Note: the PDK is modified. The flow below ran on IHP SG13G2 with a modified .lib file, in which the cells' delays, pin capacitances and power were randomly rescaled. The results are therefore not those of the original IHP SG13G2. The other PDK files (.lef, .gds, wire RC) are unchanged.

**config.mk**
```make
export PLATFORM = ihp-sg13g2
export DESIGN_NAME = wb_writeback_stage_flat
export DESIGN_NICKNAME = d
export VERILOG_FILES = /design/src/rtl/wb_writeback_stage_pkg.sv /design/src/rtl/wb_writeback_stage_if.sv /design/src/rtl/wb_load_align.sv /design/src/rtl/wb_writeback_stage.sv /design/src/flat_wrapper.sv
export SDC_FILE = /design/constraint.sdc
export NUM_CORES = 1
export LEC_CHECK = 0
export ABC_CLOCK_PERIOD_IN_PS = 1600
export CAP_MARGIN = 20
export CORE_MARGIN = 25
export CORE_UTILIZATION = 63
export DETAILED_ROUTE_END_ITERATION = 7
export DONT_BUFFER_PORTS = 1
export LIB_FILES = /design/modified/sg13g2_stdcell_typ_1p20V_25C.lib
export PLACE_DENSITY_LB_ADDON = 0.3
export SYNTH_ARGS = -nofsm -noshare
export SYNTH_HDL_FRONTEND = slang
export SYNTH_HIERARCHICAL = 1
export SYNTH_SLANG_ARGS = --single-unit
export TNS_END_PERCENT = 5
```
**constraint.sdc**
```tcl
create_clock -name clk -period 1.6 [get_ports clk]
set_input_delay 0.08 -clock clk [delete_from_list [all_inputs] [get_ports clk]]
set_output_delay 0.08 -clock clk [all_outputs]
set_load 0.01 [all_outputs]
```
**src/rtl/wb_writeback_stage_pkg.sv**
```systemverilog
// rtl/wb_writeback_stage_pkg.sv - shared constants and state type for the writeback stage
`timescale 1ns/1ps
package wb_writeback_stage_pkg;

    // Writeback source select
    localparam logic [1:0] WB_SEL_ALU  = 2'b00;
    localparam logic [1:0] WB_SEL_LOAD = 2'b01;
    localparam logic [1:0] WB_SEL_PC4  = 2'b10;

    // Load funct3 encodings
    localparam logic [2:0] F3_LB  = 3'b000;
    localparam logic [2:0] F3_LH  = 3'b001;
    localparam logic [2:0] F3_LW  = 3'b010;
    localparam logic [2:0] F3_LBU = 3'b100;
    localparam logic [2:0] F3_LHU = 3'b101;

    typedef enum logic [1:0] {
        IDLE      = 2'd0,
        WRITE     = 2'd1,
        LOAD_WAIT = 2'd2
    } wb_state_e;

endpackage

```
**src/rtl/wb_writeback_stage_if.sv**
```systemverilog
// rtl/wb_writeback_stage_if.sv - MEM-to-WB retire handshake bundle
// master: MEM stage (drives instruction fields, m_valid); slave: writeback stage (drives m_ready)
`timescale 1ns/1ps
interface wb_writeback_stage_if #(
    parameter int XLEN    = 32,
    parameter int RADDR_W = 5
);
    logic               m_valid;
    logic               m_ready;
    logic               m_reg_write;
    logic [RADDR_W-1:0] m_rd;
    logic [1:0]         m_wb_sel;
    logic [XLEN-1:0]    m_alu_result;
    logic [XLEN-1:0]    m_pc_plus4;
    logic [2:0]         m_funct3;

    modport master (
        output m_valid, m_reg_write, m_rd, m_wb_sel, m_alu_result, m_pc_plus4, m_funct3,
        input  m_ready
    );

    modport slave (
        input  m_valid, m_reg_write, m_rd, m_wb_sel, m_alu_result, m_pc_plus4, m_funct3,
        output m_ready
    );
endinterface

```
**src/rtl/wb_load_align.sv**
```systemverilog
// rtl/wb_load_align.sv - load data extraction and extension with alignment check
// in: funct3 (load type), off (byte offset), rdata (aligned word); out: data (extended), err (misaligned/illegal)
`timescale 1ns/1ps
module wb_load_align
    import wb_writeback_stage_pkg::*;
#(
    parameter int XLEN = 32
) (
    input  logic [2:0]      funct3,
    input  logic [1:0]      off,
    input  logic [XLEN-1:0] rdata,
    output logic [XLEN-1:0] data,
    output logic            err
);
    logic [7:0]  byte_sel;
    logic [15:0] half_sel;

    always_comb begin
        case (off)
            2'd0:    byte_sel = rdata[7:0];
            2'd1:    byte_sel = rdata[15:8];
            2'd2:    byte_sel = rdata[23:16];
            default: byte_sel = rdata[31:24];
        endcase
        // off[0] is ignored here; a halfword with off[0]=1 is flagged below
        half_sel = off[1] ? rdata[31:16] : rdata[15:0];
    end

    always_comb begin
        data = '0;
        err  = 1'b0;
        case (funct3)
            F3_LB:  data = {{(XLEN-8){byte_sel[7]}}, byte_sel};
            F3_LBU: data = {{(XLEN-8){1'b0}}, byte_sel};
            F3_LH: begin
                data = {{(XLEN-16){half_sel[15]}}, half_sel};
                err  = off[0];
            end
            F3_LHU: begin
                data = {{(XLEN-16){1'b0}}, half_sel};
                err  = off[0];
            end
            F3_LW: begin
                data = rdata;
                err  = (off != 2'd0);
            end
            default: err = 1'b1;
        endcase
    end
endmodule

```
**src/rtl/wb_writeback_stage.sv**
```systemverilog
// rtl/wb_writeback_stage.sv - MEM/WB register, load wait and register-file writeback
// ports: clk, rst_n (async active-low); m (retire handshake, slave); dmem_rvalid/dmem_rdata (load response);
//        rf_write/rf_waddr/rf_wdata (register-file write); load_pending/load_pending_rd/load_err (hazard unit)
`timescale 1ns/1ps
module wb_writeback_stage
    import wb_writeback_stage_pkg::*;
#(
    parameter int XLEN    = 32,
    parameter int RADDR_W = 5
) (
    input  logic                clk,
    input  logic                rst_n,
    wb_writeback_stage_if.slave m,
    input  logic                dmem_rvalid,
    input  logic [XLEN-1:0]     dmem_rdata,
    output logic                rf_write,
    output logic [RADDR_W-1:0]  rf_waddr,
    output logic [XLEN-1:0]     rf_wdata,
    output logic                load_pending,
    output logic [RADDR_W-1:0]  load_pending_rd,
    output logic                load_err
);
    wb_state_e          state_q, state_d;
    logic [RADDR_W-1:0] ld_rd_q, ld_rd_d;
    logic [2:0]         ld_f3_q, ld_f3_d;
    logic [1:0]         ld_off_q, ld_off_d;
    logic               ld_rw_q, ld_rw_d;

    logic               rf_write_d, load_pending_d, load_err_d;
    logic [RADDR_W-1:0] rf_waddr_d, pend_rd_d;
    logic [XLEN-1:0]    rf_wdata_d;

    logic [XLEN-1:0]    al_data;
    logic               al_err;

    wb_load_align #(.XLEN(XLEN)) u_align (
        .funct3 (ld_f3_q),
        .off    (ld_off_q),
        .rdata  (dmem_rdata),
        .data   (al_data),
        .err    (al_err)
    );

    assign m.m_ready = (state_q != LOAD_WAIT);

    always_comb begin
        state_d        = state_q;
        ld_rd_d        = ld_rd_q;
        ld_f3_d        = ld_f3_q;
        ld_off_d       = ld_off_q;
        ld_rw_d        = ld_rw_q;
        rf_write_d     = 1'b0;
        rf_waddr_d     = rf_waddr;
        rf_wdata_d     = rf_wdata;
        load_pending_d = load_pending;
        pend_rd_d      = load_pending_rd;
        load_err_d     = 1'b0;

        case (state_q)
            IDLE, WRITE: begin
                state_d = IDLE;
                if (m.m_valid) begin
                    if (m.m_wb_sel == WB_SEL_LOAD) begin
                        state_d        = LOAD_WAIT;
                        ld_rd_d        = m.m_rd;
                        ld_f3_d        = m.m_funct3;
                        ld_off_d       = m.m_alu_result[1:0];
                        ld_rw_d        = m.m_reg_write;
                        load_pending_d = 1'b1;
                        pend_rd_d      = m.m_rd;
                    end else begin
                        // select 11 is reserved and behaves like the ALU path
                        state_d    = WRITE;
                        rf_write_d = m.m_reg_write && (m.m_rd != '0);
                        rf_waddr_d = m.m_rd;
                        rf_wdata_d = (m.m_wb_sel == WB_SEL_PC4) ? m.m_pc_plus4 : m.m_alu_result;
                    end
                end
            end
            LOAD_WAIT: begin
                if (dmem_rvalid) begin
                    state_d        = WRITE;
                    rf_write_d     = ld_rw_q && (ld_rd_q != '0) && !al_err;
                    rf_waddr_d     = ld_rd_q;
                    rf_wdata_d     = al_data;
                    load_err_d     = al_err;
                    load_pending_d = 1'b0;
                    pend_rd_d      = '0;
                end
            end
            default: state_d = IDLE;
        endcase
    end

    always_ff @(posedge clk or negedge rst_n) begin
        if (!rst_n) begin
            state_q         <= IDLE;
            ld_rd_q         <= '0;
            ld_f3_q         <= '0;
            ld_off_q        <= '0;
            ld_rw_q         <= 1'b0;
            rf_write        <= 1'b0;
            rf_waddr        <= '0;
            rf_wdata        <= '0;
            load_pending    <= 1'b0;
            load_pending_rd <= '0;
            load_err        <= 1'b0;
        end else begin
            state_q         <= state_d;
            ld_rd_q         <= ld_rd_d;
            ld_f3_q         <= ld_f3_d;
            ld_off_q        <= ld_off_d;
            ld_rw_q         <= ld_rw_d;
            rf_write        <= rf_write_d;
            rf_waddr        <= rf_waddr_d;
            rf_wdata        <= rf_wdata_d;
            load_pending    <= load_pending_d;
            load_pending_rd <= pend_rd_d;
            load_err        <= load_err_d;
        end
    end
endmodule

```
**src/flat_wrapper.sv**
```systemverilog
// flat-port wrapper written by rule: the top's interface ports become plain ports
module wb_writeback_stage_flat import wb_writeback_stage_pkg::*;
#(
    parameter int XLEN    = 32,
    parameter int RADDR_W = 5
)
  (clk, rst_n, dmem_rvalid, dmem_rdata, rf_write, rf_waddr, rf_wdata, load_pending, load_pending_rd, load_err, m_m_valid, m_m_reg_write, m_m_rd, m_m_wb_sel, m_m_alu_result, m_m_pc_plus4, m_m_funct3, m_m_ready);
  wb_writeback_stage_if #(.XLEN(XLEN), .RADDR_W(RADDR_W)) m_i ();
  input  logic clk;
  input  logic rst_n;
  input  logic dmem_rvalid;
  input  logic [XLEN-1:0] dmem_rdata;
  output logic rf_write;
  output logic [RADDR_W-1:0] rf_waddr;
  output logic [XLEN-1:0] rf_wdata;
  output logic load_pending;
  output logic [RADDR_W-1:0] load_pending_rd;
  output logic load_err;
  input wire logic [$bits(m_i.m_valid)-1:0] m_m_valid;
  input wire logic [$bits(m_i.m_reg_write)-1:0] m_m_reg_write;
  input wire logic [$bits(m_i.m_rd)-1:0] m_m_rd;
  input wire logic [$bits(m_i.m_wb_sel)-1:0] m_m_wb_sel;
  input wire logic [$bits(m_i.m_alu_result)-1:0] m_m_alu_result;
  input wire logic [$bits(m_i.m_pc_plus4)-1:0] m_m_pc_plus4;
  input wire logic [$bits(m_i.m_funct3)-1:0] m_m_funct3;
  output wire logic [$bits(m_i.m_ready)-1:0] m_m_ready;
  assign m_i.m_valid = m_m_valid;
  assign m_i.m_reg_write = m_m_reg_write;
  assign m_i.m_rd = m_m_rd;
  assign m_i.m_wb_sel = m_m_wb_sel;
  assign m_i.m_alu_result = m_m_alu_result;
  assign m_i.m_pc_plus4 = m_m_pc_plus4;
  assign m_i.m_funct3 = m_m_funct3;
  assign m_m_ready = m_i.m_ready;
  wb_writeback_stage #(.XLEN(XLEN), .RADDR_W(RADDR_W)) u_core (.clk(clk), .rst_n(rst_n), .m(m_i), .dmem_rvalid(dmem_rvalid), .dmem_rdata(dmem_rdata), .rf_write(rf_write), .rf_waddr(rf_waddr), .rf_wdata(rf_wdata), .load_pending(load_pending), .load_pending_rd(load_pending_rd), .load_err(load_err));
endmodule
```
**ihp-sg13g2_excerpts/config.mk**
```make
# Some lines of ihp-sg13g2/config.mk
# The design's config.mk overrides what is set with ?=.
export DONT_USE_CELLS += \
sg13g2_lgcp_1 \
sg13g2_sighold \
sg13g2_slgcp_1 \
sg13g2_dfrbp_2
export IO_PLACER_V ?= Metal2
export IO_PLACER_H ?= Metal3
export CORE_MARGIN ?= 17.5
export PLACE_DENSITY ?= 0.65
export MIN_ROUTING_LAYER    ?= Metal2
export MAX_ROUTING_LAYER    ?= Metal5
```
**ihp-sg13g2_excerpts/tech.lef**
```lef
# Some lines of ihp-sg13g2/lef/sg13g2_tech.lef
LAYER Metal1
  TYPE ROUTING ;
  DIRECTION HORIZONTAL ;
  PITCH 0.42 ;
  WIDTH 0.16 ;
END Metal1
LAYER Metal2
  TYPE ROUTING ;
  DIRECTION VERTICAL ;
  PITCH 0.48 ;
  WIDTH 0.20 ;
END Metal2
LAYER Metal3
  TYPE ROUTING ;
  DIRECTION HORIZONTAL ;
  PITCH 0.42 ;
  WIDTH 0.20 ;
END Metal3
LAYER Metal4
  TYPE ROUTING ;
  DIRECTION VERTICAL ;
  PITCH 0.48 ;
  WIDTH 0.20 ;
END Metal4
LAYER Metal5
  TYPE ROUTING ;
  DIRECTION HORIZONTAL ;
  PITCH 0.42 ;
  WIDTH 0.20 ;
END Metal5
# Some lines of ihp-sg13g2/lef/sg13g2_stdcell.lef
SITE CoreSite
  CLASS CORE ;
  SIZE 0.48 BY 3.78 ;
END CoreSite
```
**ihp-sg13g2_excerpts/setRC.tcl**
```tcl
# Some lines of ihp-sg13g2/setRC.tcl
# kohm/um and pF/um, for estimates until the routed wires are extracted.
set_layer_rc -layer Metal2 -resistance 2.53519E-03 -capacitance 1.69121E-04
set_layer_rc -layer Metal3 -resistance 1.54329E-03 -capacitance 1.82832E-04
set_layer_rc -layer Metal4 -resistance 6.31424E-04 -capacitance 1.66454E-04
set_layer_rc -layer Metal5 -resistance 6.84051E-04 -capacitance 8.57431E-05
set_wire_rc -signal -resistance 2.07259E-03 -capacitance 1.73072E-04
set_wire_rc -clock -resistance 2.48603E-03 -capacitance 1.44812E-04
```
**ihp-sg13g2_excerpts/modified/cells.lib**
```liberty
/* modified .lib: these are not the original PDK's values */
/* Excerpt of the modified library that the flow read. Cells: for some kinds of gate, the type with
   the most instances after synthesis (run 1). Some cells of the worst setup path after layout (run
   1) are included. Delay tables are given for some arcs of that path, cut to the rows and columns
   near its slews and loads. Of an arc's conditions, only those that set its delay on the path are
   kept. Further tables are examples, with their first few index points only. Other cells,
   attributes and tables are omitted. */
/* /design/modified/sg13g2_stdcell_typ_1p20V_25C.lib (modified) */
library (sg13g2_stdcell_typ_1p20V_25C) {
  delay_model : table_lookup;
  capacitive_load_unit (1,pf);
  leakage_power_unit : "1pW";
  time_unit : "1ns";
  voltage_unit : "1V";
  input_threshold_pct_fall : 50;
  input_threshold_pct_rise : 50;
  nom_voltage : 1.2;
  output_threshold_pct_fall : 50;
  output_threshold_pct_rise : 50;
  slew_lower_threshold_pct_fall : 20;
  slew_lower_threshold_pct_rise : 20;
  slew_upper_threshold_pct_fall : 80;
  slew_upper_threshold_pct_rise : 80;
  power_lut_template (POWER_7x7ds1) {
    variable_1 : input_transition_time;
    variable_2 : total_output_net_capacitance;
  }
  lu_table_template (TIMING_DELAY_7x7ds1) {
    variable_1 : input_net_transition;
    variable_2 : total_output_net_capacitance;
  }
  power_lut_template (passive_POWER_7x1ds1) {
    variable_1 : input_transition_time;
  }
  cell (sg13g2_a22oi_1) {
    area : 10.8486;
    cell_leakage_power : 101.371;
    pin (Y) {
      direction : "output";
      function : "!((A1*A2)+(B1*B2))";
      timing () {
        related_pin : "A2";
        timing_sense : negative_unate;
        timing_type : combinational;
        when : "(A1 * B1)";
        cell_rise (TIMING_DELAY_7x7ds1) {
          index_1 ("0.0186, 0.0966, 0.174");
          index_2 ("0.001, 0.0234, 0.039");
          values ( \
            "0.0638471, 0.199857, 0.292908", \
            "0.0950947, 0.234989, 0.328615", \
            "0.114656, 0.26448, 0.358801" \
          );
        }
      }
    }
    pin (A1) {
      direction : "input";
      capacitance : 0.0036933;
    }
    pin (A2) {
      direction : "input";
      capacitance : 0.00368387;
    }
    pin (B1) {
      direction : "input";
      capacitance : 0.00361507;
    }
    pin (B2) {
      direction : "input";
      capacitance : 0.00358831;
    }
  }
  cell (sg13g2_and2_1) {
    area : 9.072;
    cell_leakage_power : 112.84;
    pin (X) {
      direction : "output";
      function : "(A*B)";
      timing () {
        related_pin : "A";
        timing_sense : positive_unate;
        timing_type : combinational;
        cell_rise (TIMING_DELAY_7x7ds1) {
          index_1 ("0.0186, 0.0966, 0.174");
          index_2 ("0.001, 0.0234");
          values ( \
            "0.0662975, 0.135082", \
            "0.0984872, 0.168245", \
            "0.119611, 0.190195" \
          );
        }
      }
    }
    pin (A) {
      direction : "input";
      capacitance : 0.00274596;
    }
    pin (B) {
      direction : "input";
      capacitance : 0.00273901;
    }
  }
  cell (sg13g2_buf_1) {
    area : 7.2576;
    cell_leakage_power : 83.8409;
    pin (X) {
      direction : "output";
      function : "A";
      timing () {
        related_pin : "A";
        timing_sense : positive_unate;
        timing_type : combinational;
        cell_rise (TIMING_DELAY_7x7ds1) {
          index_1 ("0.0186, 0.0966, 0.174, 0.3294");
          index_2 ("0.001, 0.0234, 0.039");
          values ( \
            "0.0323056, 0.0749548, 0.103279", \
            "0.0539333, 0.0969982, 0.125369", \
            "0.0674622, 0.111006, 0.139323", \
            "0.0863902, 0.131758, 0.160021" \
          );
        }
      }
    }
    pin (A) {
      direction : "input";
      capacitance : 0.00310084;
    }
  }
  cell (sg13g2_dfrbpq_1) {
    area : 48.9888;
    cell_leakage_power : 275.679;
    pin (Q) {
      direction : "output";
      function : "IQ";
      timing () {
        related_pin : "CLK";
        timing_sense : non_unate;
        timing_type : rising_edge;
        cell_rise (TIMING_DELAY_7x7ds1) {
          index_1 ("0.0186, 0.0966");
          index_2 ("0.001, 0.0234");
          values ( \
            "0.187574, 0.265867", \
            "0.23266, 0.311642" \
          );
        }
      }
    }
    pin (CLK) {
      direction : "input";
      capacitance : 0.00396064;
      internal_power () {
        rise_power (passive_POWER_7x1ds1) {
          index_1 ("0.0186, 0.0966");
          values ( \
            "0.0079537, 0.00767556" \
          );
        }
      }
    }
    pin (D) {
      direction : "input";
      capacitance : 0.00203006;
    }
    pin (RESET_B) {
      direction : "input";
      capacitance : 0.00727392;
    }
    ff (IQ,IQN) {
      clear : "RESET_B'";
      clocked_on : "CLK";
      next_state : "D";
    }
  }
  cell (sg13g2_inv_1) {
    area : 5.4432;
    cell_leakage_power : 30.8716;
    pin (Y) {
      direction : "output";
      function : "!(A)";
      timing () {
        related_pin : "A";
        timing_sense : negative_unate;
        timing_type : combinational;
        cell_rise (TIMING_DELAY_7x7ds1) {
          index_1 ("0.0186, 0.0966, 0.174");
          index_2 ("0.001, 0.0234");
          values ( \
            "0.0183026, 0.0755582", \
            "0.0354517, 0.113367", \
            "0.0440188, 0.143317" \
          );
        }
      }
    }
    pin (A) {
      direction : "input";
      capacitance : 0.00329757;
    }
  }
  cell (sg13g2_mux2_1) {
    area : 18.144;
    cell_leakage_power : 179.827;
    pin (X) {
      direction : "output";
      function : "(!S*A0)+(S*A1)";
      timing () {
        related_pin : "S";
        timing_sense : negative_unate;
        timing_type : combinational;
        when : "(A0 * !A1)";
        cell_fall (TIMING_DELAY_7x7ds1) {
          index_1 ("0.0966, 0.174");
          index_2 ("0.001, 0.0234, 0.039");
          values ( \
            "0.146193, 0.202297, 0.233109", \
            "0.164276, 0.22028, 0.251218" \
          );
        }
      }
      internal_power () {
        related_pin : "S";
        rise_power (POWER_7x7ds1) {
          index_1 ("0.0186, 0.0966");
          index_2 ("0.001, 0.0234, 0.039");
          values ( \
            "0.00880447, 0.00917365, 0.00920032", \
            "0.00871587, 0.00906633, 0.00912298" \
          );
        }
      }
    }
    pin (A0) {
      direction : "input";
      capacitance : 0.00297519;
    }
    pin (A1) {
      direction : "input";
      capacitance : 0.00308653;
    }
    pin (S) {
      direction : "input";
      capacitance : 0.00540383;
    }
  }
  cell (sg13g2_nand2_1) {
    area : 7.2576;
    cell_leakage_power : 37.373;
    pin (Y) {
      direction : "output";
      function : "!(A*B)";
    }
    pin (A) {
      direction : "input";
      capacitance : 0.00380943;
    }
    pin (B) {
      direction : "input";
      capacitance : 0.00393112;
    }
  }
  cell (sg13g2_nand2b_1) {
    area : 9.072;
    pin (Y) {
      direction : "output";
      function : "!(!A_N*B)";
      timing () {
        related_pin : "A_N";
        timing_sense : positive_unate;
        timing_type : combinational;
        cell_rise (TIMING_DELAY_7x7ds1) {
          index_1 ("0.0186, 0.0966");
          index_2 ("0.001, 0.0234, 0.039");
          values ( \
            "0.0416719, 0.0940504, 0.128867", \
            "0.0683529, 0.121188, 0.156154" \
          );
        }
      }
    }
    pin (A_N) {
      direction : "input";
      capacitance : 0.00295968;
    }
    pin (B) {
      direction : "input";
      capacitance : 0.00399349;
    }
  }
  cell (sg13g2_nor2_1) {
    area : 7.2576;
    cell_leakage_power : 38.974;
    pin (Y) {
      direction : "output";
      function : "!(A+B)";
      timing () {
        related_pin : "A";
        timing_sense : negative_unate;
        timing_type : combinational;
        cell_rise (TIMING_DELAY_7x7ds1) {
          index_1 ("0.0186, 0.0966, 0.174");
          index_2 ("0.001, 0.0234, 0.039");
          values ( \
            "0.049079, 0.202313, 0.307354", \
            "0.0767644, 0.238727, 0.344122", \
            "0.0918076, 0.270499, 0.377238" \
          );
        }
      }
    }
    pin (A) {
      direction : "input";
      capacitance : 0.00407451;
    }
    pin (B) {
      direction : "input";
      capacitance : 0.00391154;
    }
  }
  cell (sg13g2_o21ai_1) {
    area : 9.072;
    cell_leakage_power : 88.648;
    pin (Y) {
      direction : "output";
      function : "!((A1+A2)*B1)";
      timing () {
        related_pin : "A1";
        timing_sense : negative_unate;
        timing_type : combinational;
        cell_rise (TIMING_DELAY_7x7ds1) {
          index_1 ("0.0186, 0.0966, 0.174");
          index_2 ("0.001, 0.0234");
          values ( \
            "0.0721888, 0.241517", \
            "0.102976, 0.276515", \
            "0.122995, 0.306466" \
          );
        }
      }
      internal_power () {
        related_pin : "B1";
        rise_power (POWER_7x7ds1) {
          index_1 ("0.0186, 0.0966");
          index_2 ("0.001, 0.0234");
          values ( \
            "0.00157079, 0.00204713", \
            "0.00142854, 0.00182821" \
          );
        }
      }
    }
    pin (A1) {
      direction : "input";
      capacitance : 0.00461902;
    }
    pin (A2) {
      direction : "input";
      capacitance : 0.00457662;
    }
    pin (B1) {
      direction : "input";
      capacitance : 0.00439719;
    }
  }
  cell (sg13g2_or2_1) {
    area : 9.072;
    cell_leakage_power : 58.5964;
    pin (X) {
      direction : "output";
      function : "(A+B)";
      timing () {
        related_pin : "A";
        timing_sense : positive_unate;
        timing_type : combinational;
        cell_rise (TIMING_DELAY_7x7ds1) {
          index_1 ("0.0186, 0.0966");
          index_2 ("0.001, 0.0234, 0.039");
          values ( \
            "0.0501664, 0.108883, 0.147539", \
            "0.0832421, 0.142425, 0.181127" \
          );
        }
      }
    }
    pin (A) {
      direction : "input";
      capacitance : 0.00365375;
    }
    pin (B) {
      direction : "input";
      capacitance : 0.00339974;
    }
  }
}
```
The following results are with the modified .lib, not the original.
**Cells and area after synthesis (run 1), for the excerpt's cell types**

Instances and area:

| library cell | number | area of all instances (um^2) |
|---|---|---|
| o21ai_1 | 71 | 644.1 |
| mux2_1 | 64 | 1161.2 |
| dfrbpq_1 | 58 | 2841.4 |
| nand2_1 | 58 | 420.9 |
| nor2_1 | 38 | 275.8 |
| a22oi_1 | 24 | 260.4 |
| nand2b_1 | 16 | 145.2 |
| buf_1 | 16 | 116.1 |
| inv_1 | 10 | 54.4 |
| and2_1 | 3 | 27.2 |
| or2_1 | 3 | 27.2 |
| other types (15) | 65 | 700.4 |
| total | 426 | 6674.3 |

**Slew, load and delay along the final worst setup path (run 1)**

Extracted parasitics: loads include the wires, and delays are computed at the effective capacitance, not at the whole load.

- Path type: register to register
- Clock arrival at the launching flip-flop: 0.2333 ns

Arcs:

| library cell | timing arc | edges | input wire delay (ns) | slew at the input (ns) | fanout | output load (pF) | cell delay (ns) |
|---|---|---|---|---|---|---|---|
| dfrbpq_1 | CLK to Q | rise to rise | 0.0000 | 0.0198 | 4 | 0.0220 | 0.2617 |
| buf_1 | A to X | rise to rise | 0.0001 | 0.1157 | 6 | 0.0338 | 0.1193 |
| buf_1 | A to X | rise to rise | 0.0002 | 0.0934 | 7 | 0.0383 | 0.1229 |
| buf_1 | A to X | rise to rise | 0.0004 | 0.1049 | 7 | 0.0387 | 0.1262 |
| mux2_1 | S to X | rise to fall | 0.0002 | 0.1061 | 2 | 0.0090 | 0.1685 |
| a22oi_1 | A2 to Y | fall to rise | 0.0001 | 0.0428 | 1 | 0.0041 | 0.0924 |
| nand2b_1 | A_N to Y | rise to rise | 0.0000 | 0.0884 | 1 | 0.0051 | 0.0752 |
| nand3_1 | A to Y | rise to fall | 0.0000 | 0.0484 | 1 | 0.0075 | 0.0754 |
| o21ai_1 | A1 to Y | fall to rise | 0.0001 | 0.0689 | 1 | 0.0090 | 0.1532 |
| o21ai_1 | A2 to Y | rise to fall | 0.0001 | 0.1399 | 1 | 0.0057 | 0.1015 |

- Arrival time: 1.5310 ns
- Required time: 1.6789 ns
- Slack: 0.1480 ns

The following results are with the modified .lib, not the original.
==> results.sh, run 1 <==
export IMPL_h_tree_depth=4
export IMPL_pin_count=157
export IMPL_status="finished, violations left"
export IMPL_chipWidth_um=153
export IMPL_rr_worst_depth=9
export IMPL_antenna_found_initial=0
export IMPL_clock_latency_ns=0.23
export IMPL_setup_violations=0
export IMPL_drt_vias_per_instance=7.15
export IMPL_dr_wl_metal3_mm=7.51
export IMPL_startpoint_type="flip-flop"
export IMPL_maxCapViolations=0
export IMPL_synth_common_cells="o21ai_1 (71), mux2_1 (64), dfrbpq_1 (58), nand2_1 (58), nor2_1 (38)"
export IMPL_cts_root_buffer="buf_4"
export IMPL_fmax_ghz=0.689
export IMPL_wl_metal4_mm=1.06
export IMPL_synth_nets=537
export IMPL_cp_max_fo=7
export IMPL_placementRows=26
export IMPL_areaGrowthSynthToFinish_pct=11.3
export IMPL_cts_tree="built"
export IMPL_critPathTopFamily="buffers and inverters"
export IMPL_postPlaceCellArea_um2=6720
export IMPL_path_cells="buf_1 -> buf_1 -> buf_1 -> mux2_1 -> a22oi_1 -> nand2b_1 -> nand3_1 -> o21ai_1 -> o21ai_1"
export IMPL_syn_inst=426
export IMPL_overflow=0
export IMPL_reg2reg_to="u_core/rf_wdata[0]$_DFFE_PN0P_"
export IMPL_avgRoutedWirePerCell_um=36.9
export IMPL_ant_nets=0
export IMPL_dieHeight_um=153
export IMPL_setup_ws_ns=0.148
export IMPL_holdWs_ns=-0.0245
export IMPL_num_tap_cells=0
export IMPL_synth_ff_type="dfrbpq_1"
export IMPL_drv_slew=0
export IMPL_finalSetupTns_ns=0
export IMPL_synth_most_common_cell="o21ai_1"
export IMPL_ys_seq_area_share_pct=42.6
export IMPL_vias=3438
export IMPL_syn_area_um2=6680
export IMPL_cts_sinks=58
export IMPL_antenna_cells=0
export IMPL_drt_first_pass_iters=5
export IMPL_grt_pass1_vias=3378
export IMPL_drc=0
export IMPL_io_buffers=0
export IMPL_clkSlewWorstSetupHoldPaths_ns=0.02
export IMPL_ys_seq_elements=58
export IMPL_arrival_ns=1.53
export IMPL_grt_pass1_wl_mm=25.8
export IMPL_period_share_pct=90.8
export IMPL_p_total_mw=4.09
export IMPL_worstSetupEndpointType="flip-flop"
export IMPL_initial_utilization_pct=66.4
export IMPL_hold_class="input pin to asynchronous set/reset pin"
export IMPL_post_route_cell_area_um2=7430
export IMPL_track_usage_pct=10.1
export IMPL_hold_viol_final=49
export IMPL_violations="hold timing, fanout limit"
export IMPL_drive_gt1_share_pct=7.28
export IMPL_drtIter0Drc=441
export IMPL_dieArea_um2=23400
export IMPL_slew_headroom_pct=83.7
export IMPL_netlist_area_leader_share_pct=42.6
export IMPL_cts_buffer_depth=2
export IMPL_drt_metal2_wl_mm=9.14
export IMPL_worst_pin_slew_ns=0.409
export IMPL_reg2reg_slack_ns=0.15
export IMPL_synth_area_leaders="dfrbpq_1 (43%), mux2_1 (17%), o21ai_1 (9.7%), nand2_1 (6.3%), nor2_1 (4.1%)"
export IMPL_period_needed_ns=1.45
export IMPL_timing_rr_start="u_core/ld_off_q[1]$_DFFE_PN0P_"
export IMPL_synth_avg_cell_area_um2=15.7
export IMPL_nets=588
export IMPL_hpwl_mm=14.3
export IMPL_finClkSkew_ns=0.00239
export IMPL_rsz0062_at_grt="no"
export IMPL_yosysUniqueCellTypes=26
export IMPL_yosysWarnings=5
export IMPL_critical_path_buf_inv_count=3
export IMPL_gp_congestion=0.607
export IMPL_ir_worst_vdd_mv=9.45
export IMPL_core_area_um2=10000
export IMPL_crit_type="flip-flop to flip-flop"
export IMPL_final_util_pct=73.9
export IMPL_crit_slowest_cell="dfrbpq_1"
export IMPL_pre_cts_ws_ns=0.140
export IMPL_slowest_delay_ns=0.26
export IMPL_cp_common_cell="buf_1"
export IMPL_grt_max_degree=53
export IMPL_p_leak_nw=155
export IMPL_synth_area_leader_cell="dfrbpq_1"
export IMPL_cts_made_buffers=17
export IMPL_p_per_area_nw_per_um2=551
export IMPL_crit_required_ns=1.68
export IMPL_drv_fanout=1
export IMPL_postRouteWirelength_mm=17.7
-- how the worst max path moves through the flow --
stage | start | end | slack (ns) | depth (start not counted)
2_1_floorplan | u_core/ld_off_q[1]$_DFFE_PN0P_ | u_core/rf_wdata[17]$_DFFE_PN0P_ | 0.29 | 7
3_3_place_gp | u_core/ld_off_q[1]$_DFFE_PN0P_ | u_core/rf_wdata[2]$_DFFE_PN0P_ | 0.25 | 9
3_5_place_dp | u_core/ld_off_q[1]$_DFFE_PN0P_ | u_core/rf_wdata[21]$_DFFE_PN0P_ | 0.14 | 8
4_1_cts | u_core/ld_off_q[1]$_DFFE_PN0P_ | u_core/rf_wdata[21]$_DFFE_PN0P_ | 0.12 | 8
5_1_grt | u_core/ld_off_q[1]$_DFFE_PN0P_ | u_core/rf_wdata[0]$_DFFE_PN0P_ | 0.05 | 9
6_report | u_core/ld_off_q[1]$_DFFE_PN0P_ | u_core/rf_wdata[0]$_DFFE_PN0P_ | 0.15 | 9
-- per-layer routing --
metal	global-route usage [%]	vias to the layer above	part of all wire (%)
Metal1	-	1647	-
Metal5	0	-	0.11
Metal2	26.3	1609	52
Metal3	14.9	176	42
Metal4	0.462	6	6.0
-- cells by family (layout without fill, tap and decap cells) --
logic type	Yosys count	after routing	synth area share [%]
muxes	64	64	17.4
AOI/OAI and AO/OA	114	114	16.3
and+or+nand+nor	148	148	17.9
DFF	58	58	42.6
buffers and inverters	42	97	5.79
-- power breakdown --
group          switching, mW  internal (mW)
combinational          0.585          0.370
clock                  0.545          0.681
sequential             0.222           1.69
-- per-stage QoR --
stage / cells / hold slack, ns
3_5_place_dp: 441 / 0.181
6_report: 481 / -0.0245
5_1_grt: 481 / -0.0140
4_1_cts: 478 / 0.00379
3_3_place_gp: 441 / 0.179
2_1_floorplan: 426 / 0.173
-- flip-flops by register name (all words and copies together), names as in the netlist --
name                    cells
u_core/ld_off_q             2
u_core/rf_wdata            32
u_core/ld_rw_q              1
u_core/ld_f3_q              3
u_core/load_err             1
u_core/ld_rd_q              5
u_core/state_q              2
u_core/rf_write             1
u_core/load_pending         1
u_core/load_pending_rd      5
u_core/rf_waddr             5
-- layout make-up --
class,count,area [um2]
clock buffer,23,446
fill,450,2620
inverter,11,65.3
multi-input combinational,326,3450
sequential,58,2840
timing repair buffer,63,628
-- cell usage in the layout, fill, tap and decap left out, drive strengths merged, types with 2 or more instances in the layout --
cell / netlist / layout
nor2: 39 / 39
a21oi: 18 / 18
o21ai: 71 / 71
buf: 31 / 71
nor4: 3 / 3
or2: 3 / 3
mux2: 64 / 64
nand2b: 16 / 16
nor2b: 8 / 8
dfrbpq: 58 / 58
nand3: 14 / 14
nand4: 2 / 2
a22oi: 24 / 24
inv: 11 / 11
and2: 3 / 3
dlygate4sd3: 0 / 15
nand2: 58 / 58
-- repair_timing --
action / CTS / global route
resized for setup: 0 / 0
hold endpoints to repair: 25 / 1
hold buffers: 14 / 1
setup buffers: 0 / 2
endpoints found under the setup margin: 0 / 1
Power figures use the tool's default switching activity.
==> inputs of run 2 (changes only) <==
--- a/config.mk
+++ b/config.mk
@@ -7,10 +7,10 @@
 export LEC_CHECK = 0
 export ABC_CLOCK_PERIOD_IN_PS = 1600
 export CAP_MARGIN = 20
-export CORE_MARGIN = 25
 export CORE_UTILIZATION = 63
 export DETAILED_ROUTE_END_ITERATION = 7
 export DONT_BUFFER_PORTS = 1
+export GPL_TIMING_DRIVEN = 0
 export LIB_FILES = /design/modified/sg13g2_stdcell_typ_1p20V_25C.lib
 export PLACE_DENSITY_LB_ADDON = 0.3
 export SYNTH_ARGS = -nofsm -noshare
The following results are with the modified .lib, not the original.
==> run 2 against run 1 <==
The run ends with fanout limit unresolved. Global-route usage rose by 2.0 points. Die area fell by 19%. Critical endpoint is now u_core/rf_wdata[20]$_DFFE_PN0P_. Clock power barely moved. Largest power group unchanged. Largest cell class unchanged. Worst setup slack got worse by 0.10 ns.
==> results.sh, run 2 (same netlist as run 1, synthesis figures left out) <==
export IMPL_finClkSkew_ns=0.00248
export IMPL_drive_gt1_share_pct=10.0
export IMPL_timing_rr_start="u_core/ld_off_q[1]$_DFFE_PN0P_"
export IMPL_pin_count=157
export IMPL_p_leak_nw=141
export IMPL_pwr_share_comb_pct=25.3
export IMPL_p_per_area_nw_per_um2=541
export IMPL_largest_reg_flops=32
export IMPL_cts_sinks=58
export IMPL_overflow=0
export IMPL_drv_fanout=3
export IMPL_track_usage_pct=12.1
export IMPL_arrival_ns=1.64
export IMPL_core_area_um2=10000
export IMPL_drt_vias_per_instance=7.16
export IMPL_cts_buffer_depth=2
export IMPL_num_tap_cells=0
export IMPL_min_from="m_m_rd[0]"
export IMPL_drc=0
export IMPL_ir_worst_vdd_mv=5.09
export IMPL_cp_max_fo=8
export IMPL_power_share_clock_pct=29.5
export IMPL_startpoint_type="flip-flop"
export IMPL_dieHeight_um=138
export IMPL_fill_cells=440
export IMPL_setup_violations=0
export IMPL_setup_ws_ns=0.0438
export IMPL_clkSlewWorstSetupHoldPaths_ns=0.02
export IMPL_holdWs_ns=0.0428
export IMPL_gp_congestion=0.586
export IMPL_rsz0062_at_grt="yes"
export IMPL_cts_made_buffers=17
export IMPL_antenna_cells=0
export IMPL_grt_pass1_vias=3380
export IMPL_drtIter0Drc=400
export IMPL_ant_nets=0
export IMPL_fmax_ghz=0.643
export IMPL_cts_root_buffer="buf_4"
export IMPL_maxCapViolations=0
export IMPL_rr_worst_depth=10
export IMPL_cts_tree="built"
export IMPL_hold_viol_final=0
export IMPL_crit_required_ns=1.68
export IMPL_reg2reg_to="u_core/rf_wdata[20]$_DFFE_PN0P_"
export IMPL_postRouteWirelength_mm=17.7
export IMPL_pre_cts_ws_ns=-0.132
export IMPL_placementRows=26
export IMPL_grt_max_degree=32
export IMPL_nets=617
export IMPL_avgRoutedWirePerCell_um=34.8
export IMPL_pwr_share_seq_pct=45.2
export IMPL_clock_latency_ns=0.24
export IMPL_initial_utilization_pct=66.4
export IMPL_hold_class="input pin to flip-flop"
export IMPL_slew_headroom_pct=83.0
export IMPL_dpl_cell_count=456
export IMPL_drt_first_pass_iters=5
export IMPL_io_buffers=0
export IMPL_p_sw_share_pct=33.6
export IMPL_worst_pin_slew_ns=0.425
export IMPL_internal_power_mw=2.79
export IMPL_layout_commonest_cell="o21ai_1"
export IMPL_period_needed_ns=1.56
export IMPL_layout_common_cells="o21ai_1 (71), mux2_1 (64), nand2_1 (58)"
export IMPL_period_share_pct=97.3
export IMPL_hpwl_mm=13.3
export IMPL_stdcell_count=510
export IMPL_reg2reg_slack_ns=0.04
export IMPL_grt_pass1_wl_mm=25.1
export IMPL_violations="fanout limit"
export IMPL_p_switching_mw=1.41
export IMPL_status="finished, violations left"
export IMPL_dieArea_um2=19000
export IMPL_h_tree_depth=4
export IMPL_drv_slew=0
export IMPL_areaGrowthSynthToFinish_pct=16.4
export IMPL_chipWidth_um=138
export IMPL_crit_type="flip-flop to flip-flop"
export IMPL_holdPathStages=3
export IMPL_vias=3650
export IMPL_regMostFlops="u_core/rf_wdata"
export IMPL_antenna_found_initial=0
export IMPL_worstSetupEndpointType="flip-flop"
export IMPL_hold_end="u_core/rf_write$_DFF_PN0_"
==> run 2: changes by cell type in the layout (fill, tap and decap cells not counted) <==
cell / delta
dfrbpq_1: -1
a21oi_1: -1
buf_2: +11
buf_8: +3
dlygate4sd3_1: +6
dfrbpq_2: +1
buf_1: +9
a21oi_2: +1
==> run 2: worst max-delay path, stage by stage, from the launching register on <==
cell and delay (ns):
dfrbpq_2 0.25, buf_8 0.06, buf_2 0.09, mux2_1 0.17
and2_1 0.12, a21oi_2 0.16, buf_1 0.09, buf_1 0.11
a21oi_1 0.11, o21ai_1 0.15, o21ai_1 0.09
==> run 2: metrics by stage <==
| stage | power (mW) | utilization [%] | setup TNS (ns) | instance area, um2 |
|---|---|---|---|---|
| after floorplan | 2.59 | - | 0 | 6680 |
| after global placement | 2.78 | 66.4 | 0 | 6680 |
| after detailed placement | 2.86 | 68.6 | -0.869 | 6890 |
| after CTS | 4.15 | 76.1 | 0 | 7640 |
| after global routing | 4.39 | 77.3 | -0.0362 | 7770 |
| final | 4.20 | 77.3 | 0 | 7770 |
==> run 2: per-layer routing <==
| metal | vias up | wire length (um) | track usage (%) |
|---|---|---|---|
| Metal2 | 1694 | 8830 | 31.2 |
| Metal5 | - | 36 | 0 |
| Metal1 | 1702 | - | - |
| Metal4 | 6 | 1260 | 0.777 |
| Metal3 | 248 | 7620 | 18.0 |
==> run 2: cell type report <==
cell class,count,area [um2],area share [%]
plain buffers,31,321,4.13
clock buffers,23,446,5.74
flip-flops and latches,58,2840,36.6
multi-input cells,326,3450,44.4
inverters,11,65.3,0.841
repair buffers,61,640,8.24
==> run 2: timing repair <==
item / in CTS / in global routing
hold endpoints to repair: 35 / 9
hold buffers: 18 / 3
cloned: 0 / 0
pin swaps: 2 / 1
resized for setup: 1 / 3
setup endpoints to repair: 13 / 10
setup buffers: 1 / 5
==> run 2: how the worst max path moves through the flow <==
stage	slack, ns	endpoint	startpoint	cells past startpoint
floorplan	0.29	u_core/rf_wdata[17]$_DFFE_PN0P_	u_core/ld_off_q[1]$_DFFE_PN0P_	7
global placement	0.07	u_core/rf_wdata[15]$_DFFE_PN0P_	u_core/ld_off_q[1]$_DFFE_PN0P_	7
detailed placement	-0.13	u_core/rf_wdata[15]$_DFFE_PN0P_	u_core/ld_off_q[1]$_DFFE_PN0P_	8
CTS	0.02	u_core/rf_wdata[24]$_DFFE_PN0P_	u_core/ld_off_q[1]$_DFFE_PN0P_	10
global route	-0.01	u_core/rf_wdata[19]$_DFFE_PN0P_	u_core/ld_off_q[1]$_DFFE_PN0P_	10
finish	0.04	u_core/rf_wdata[20]$_DFFE_PN0P_	u_core/ld_off_q[1]$_DFFE_PN0P_	10
==> run 2: power groups by stage <==
stage          clock network, mW  registers (mW)  logic, mW
2_1_floorplan                  0            1.84      0.749
3_3_place_gp                   0            1.91      0.873
3_5_place_dp                   0            1.91      0.942
4_1_cts                     1.25            1.91      0.991
5_1_grt                     1.31            1.93       1.15
6_report                    1.24            1.90       1.06
==> inputs of run 3 (changes only) <==
--- a/config.mk
+++ b/config.mk
@@ -15,6 +15,5 @@
 export PLACE_DENSITY_LB_ADDON = 0.3
 export SYNTH_ARGS = -nofsm -noshare
 export SYNTH_HDL_FRONTEND = slang
-export SYNTH_HIERARCHICAL = 1
 export SYNTH_SLANG_ARGS = --single-unit
 export TNS_END_PERCENT = 5
The following results are with the modified .lib, not the original.
==> run 3 against run 2 <==
The run ends with hold timing, fanout limit unresolved. First-iteration DRC count is 25% lower. Worst setup slack better by 0.24 ns. Combinational power is 29% lower. Critical path type unchanged. Largest cell class is now registers. Largest power group unchanged.
==> results.sh, run 3 <==
export IMPL_status="finished, violations left"
export IMPL_violations="hold timing, fanout limit"
export IMPL_gp_congestion=0.530
export IMPL_period_needed_ns=1.31
export IMPL_crit_required_ns=1.64
export IMPL_synth_ff_type="dfrbpq_1"
export IMPL_ant_nets=0
export IMPL_stdcell_count=433
export IMPL_arrival_ns=1.35
export IMPL_pin_count=157
export IMPL_crit_slowest_cell="dfrbpq_1"
export IMPL_holdWs_ns=-0.0245
export IMPL_slowest_delay_ns=0.27
export IMPL_grt_pass1_vias=3087
export IMPL_maxCapViolations=0
export IMPL_avgRoutedWirePerCell_um=36.7
export IMPL_synth_area_leader_cell="dfrbpq_1"
export IMPL_synth_comb_area_leader="multiplexers"
export IMPL_grt_max_degree=50
export IMPL_startpoint_type="flip-flop"
export IMPL_ys_seq_elements=58
export IMPL_hold_class="input pin to asynchronous set/reset pin"
export IMPL_cp_common_cell="buf_4"
export IMPL_yosysWarnings=1
export IMPL_ir_worst_vdd_mv=4.64
export IMPL_synth_most_common_cell="dfrbpq_1"
export IMPL_initial_utilization_pct=65.4
export IMPL_dieHeight_um=133
export IMPL_placementRows=25
export IMPL_cts_tree="built"
export IMPL_cts_made_buffers=17
export IMPL_slew_headroom_pct=84.9
export IMPL_chipWidth_um=133
export IMPL_synth_area_mux_share_pct=16.3
export IMPL_setup_violations=0
export IMPL_layout_commonest_cell="dfrbpq_1"
export IMPL_cts_sinks=58
export IMPL_vias=3034
export IMPL_rr_worst_depth=6
export IMPL_io_buffers=0
export IMPL_grt_pass1_wl_mm=23.5
export IMPL_nets=540
export IMPL_fmax_ghz=0.761
export IMPL_p_per_area_nw_per_um2=530
export IMPL_syn_inst=351
export IMPL_syn_area_um2=6020
export IMPL_drt_vias_per_instance=7.01
export IMPL_drv_fanout=1
export IMPL_path_cells="nor2b_2 -> a22oi_1 -> buf_4 -> buf_4 -> buf_1 -> a221oi_1"
export IMPL_cts_buffer_depth=2
export IMPL_synth_area_leaders="dfrbpq_1 (47%), mux2_1 (16%), a221oi_1 (8.9%), nor2_1 (4.2%), inv_1 (3.9%)"
export IMPL_yosys_area_share_simple_pct=13.8
export IMPL_period_share_pct=82.1
export IMPL_layout_common_cells="dfrbpq_1 (58), mux2_1 (54), inv_1 (43)"
export IMPL_antenna_cells=0
export IMPL_drc=0
export IMPL_cp_max_fo=8
export IMPL_yosysUniqueCellTypes=28
export IMPL_regMostFlops="u_core.rf_wdata"
export IMPL_hold_viol_final=39
export IMPL_worst_pin_slew_ns=0.378
export IMPL_postRouteWirelength_mm=15.9
export IMPL_drt_first_pass_iters=4
export IMPL_drive_gt1_share_pct=10.9
export IMPL_overflow=0
export IMPL_cts_root_buffer="buf_4"
export IMPL_clkSlewWorstSetupHoldPaths_ns=0.02
export IMPL_dieArea_um2=17600
export IMPL_drv_slew=0
export IMPL_finalSetupTns_ns=0
export IMPL_synth_xor_xnor_area_share_pct=0
export IMPL_crit_type="flip-flop to flip-flop"
export IMPL_finClkSkew_ns=0.0118
export IMPL_antenna_found_initial=0
export IMPL_dpl_cell_count=369
export IMPL_netlist_area_leader_share_pct=47.2
export IMPL_core_area_um2=9210
export IMPL_setup_ws_ns=0.286
export IMPL_synth_nets=462
export IMPL_rsz0062_at_grt="no"
export IMPL_track_usage_pct=12.4
export IMPL_hpwl_mm=11.5
export IMPL_pre_cts_ws_ns=0.328
export IMPL_drtIter0Drc=299
export IMPL_synth_common_cells="dfrbpq_1 (58), mux2_1 (54), inv_1 (43), a221oi_1 (37), nor2_1 (35)"
export IMPL_h_tree_depth=4
export IMPL_ys_seq_area_share_pct=47.2
export IMPL_cts_setup_buffers=0
export IMPL_areaGrowthSynthToFinish_pct=20.6
export IMPL_p_total_mw=3.85
export IMPL_p_leak_nw=130
export IMPL_num_tap_cells=0
export IMPL_largest_reg_flops=32
export IMPL_worstSetupEndpointType="flip-flop"
export IMPL_clock_latency_ns=0.24
export IMPL_synth_avg_cell_area_um2=17.2
export IMPL_synth_compound_area_share_pct=15.0
==> run 3: cell count changes after synthesis, sizes merged, moves of 13 or more <==
cell,before,now
o21ai,71,23
a22oi,24,11
inv,11,45
nand2,58,32
nand3,14,1
a221oi,1,37
a21oi,18,3
==> run 3: power breakdown <==
group          internal, mW  switching, mW
logic                 0.336          0.412
registers              1.67          0.193
clock network         0.681          0.558
==> run 3: repair_timing <==
item,in CTS,in global routing
hold buffers,37,3
gates resized for setup,0,0
endpoints found under the hold margin,51,1
==> run 3: kinds of logic (layout without fill, tap and decap cells) <==
kind of cell,count (synthesis),count (layout)
and+or+nand+nor,100,100
buffers and inverters,65,147
DFF,58,58
AOI/OAI and AO/OA,74,74
muxes,54,54
==> run 3: worst paths after layout <==
check	to	slack (ns)	startpoint
min in group clk	u_core.state_q[1]$_DFFE_PN0P_	0.04	m_m_wb_sel[1]
hold reg to reg	u_core.ld_rw_q$_DFFE_PN0P_	0.35	u_core.ld_rw_q$_DFFE_PN0P_
max in group asynchronous	u_core.rf_wdata[28]$_DFFE_PN0P_	1.08	rst_n
setup / recovery	u_core.rf_wdata[30]$_DFFE_PN0P_	0.29	u_core.state_q[1]$_DFFE_PN0P_
hold / removal	u_core.ld_rd_q[0]$_DFFE_PN0P_	-0.02	rst_n
setup reg to reg	u_core.rf_wdata[30]$_DFFE_PN0P_	0.29	u_core.state_q[1]$_DFFE_PN0P_
==> run 3: worst max-delay path, delay by kind of cell (launching register included) <==
family,cells,cell delay (ns)
AOI/OAI and AO/OA,2,0.34
buffers and inverters,3,0.24
DFF,1,0.27
and+or+nand+nor,1,0.26
==> run 3: area by class of cell <==
cell class | instances | area [um2]
Sequential cell | 58 | 2840
Multi-Input combinational cell | 228 | 2720
Fill cell | 365 | 1950
Timing Repair Buffer | 59 | 791
Clock buffer | 23 | 446
Inverter | 45 | 252
Buffer | 20 | 210
==> run 3: per-layer routing <==
metal / global-route usage (%) / routed length (um) / up-vias
Metal1: - / - / 1444
Metal2: 32.8 / 8180 / 1436
Metal3: 18.0 / 6720 / 152
Metal4: 0.507 / 972 / 2
Metal5: 0 / 5 / -
==> run 3: stage by stage <==
step                utilization (%)  area, um2
floorplan                         -       6020
finish                         78.8       7260
CTS                            78.2       7200
global placement               65.4       6020
detailed placement             66.8       6150
global route                   78.8       7260
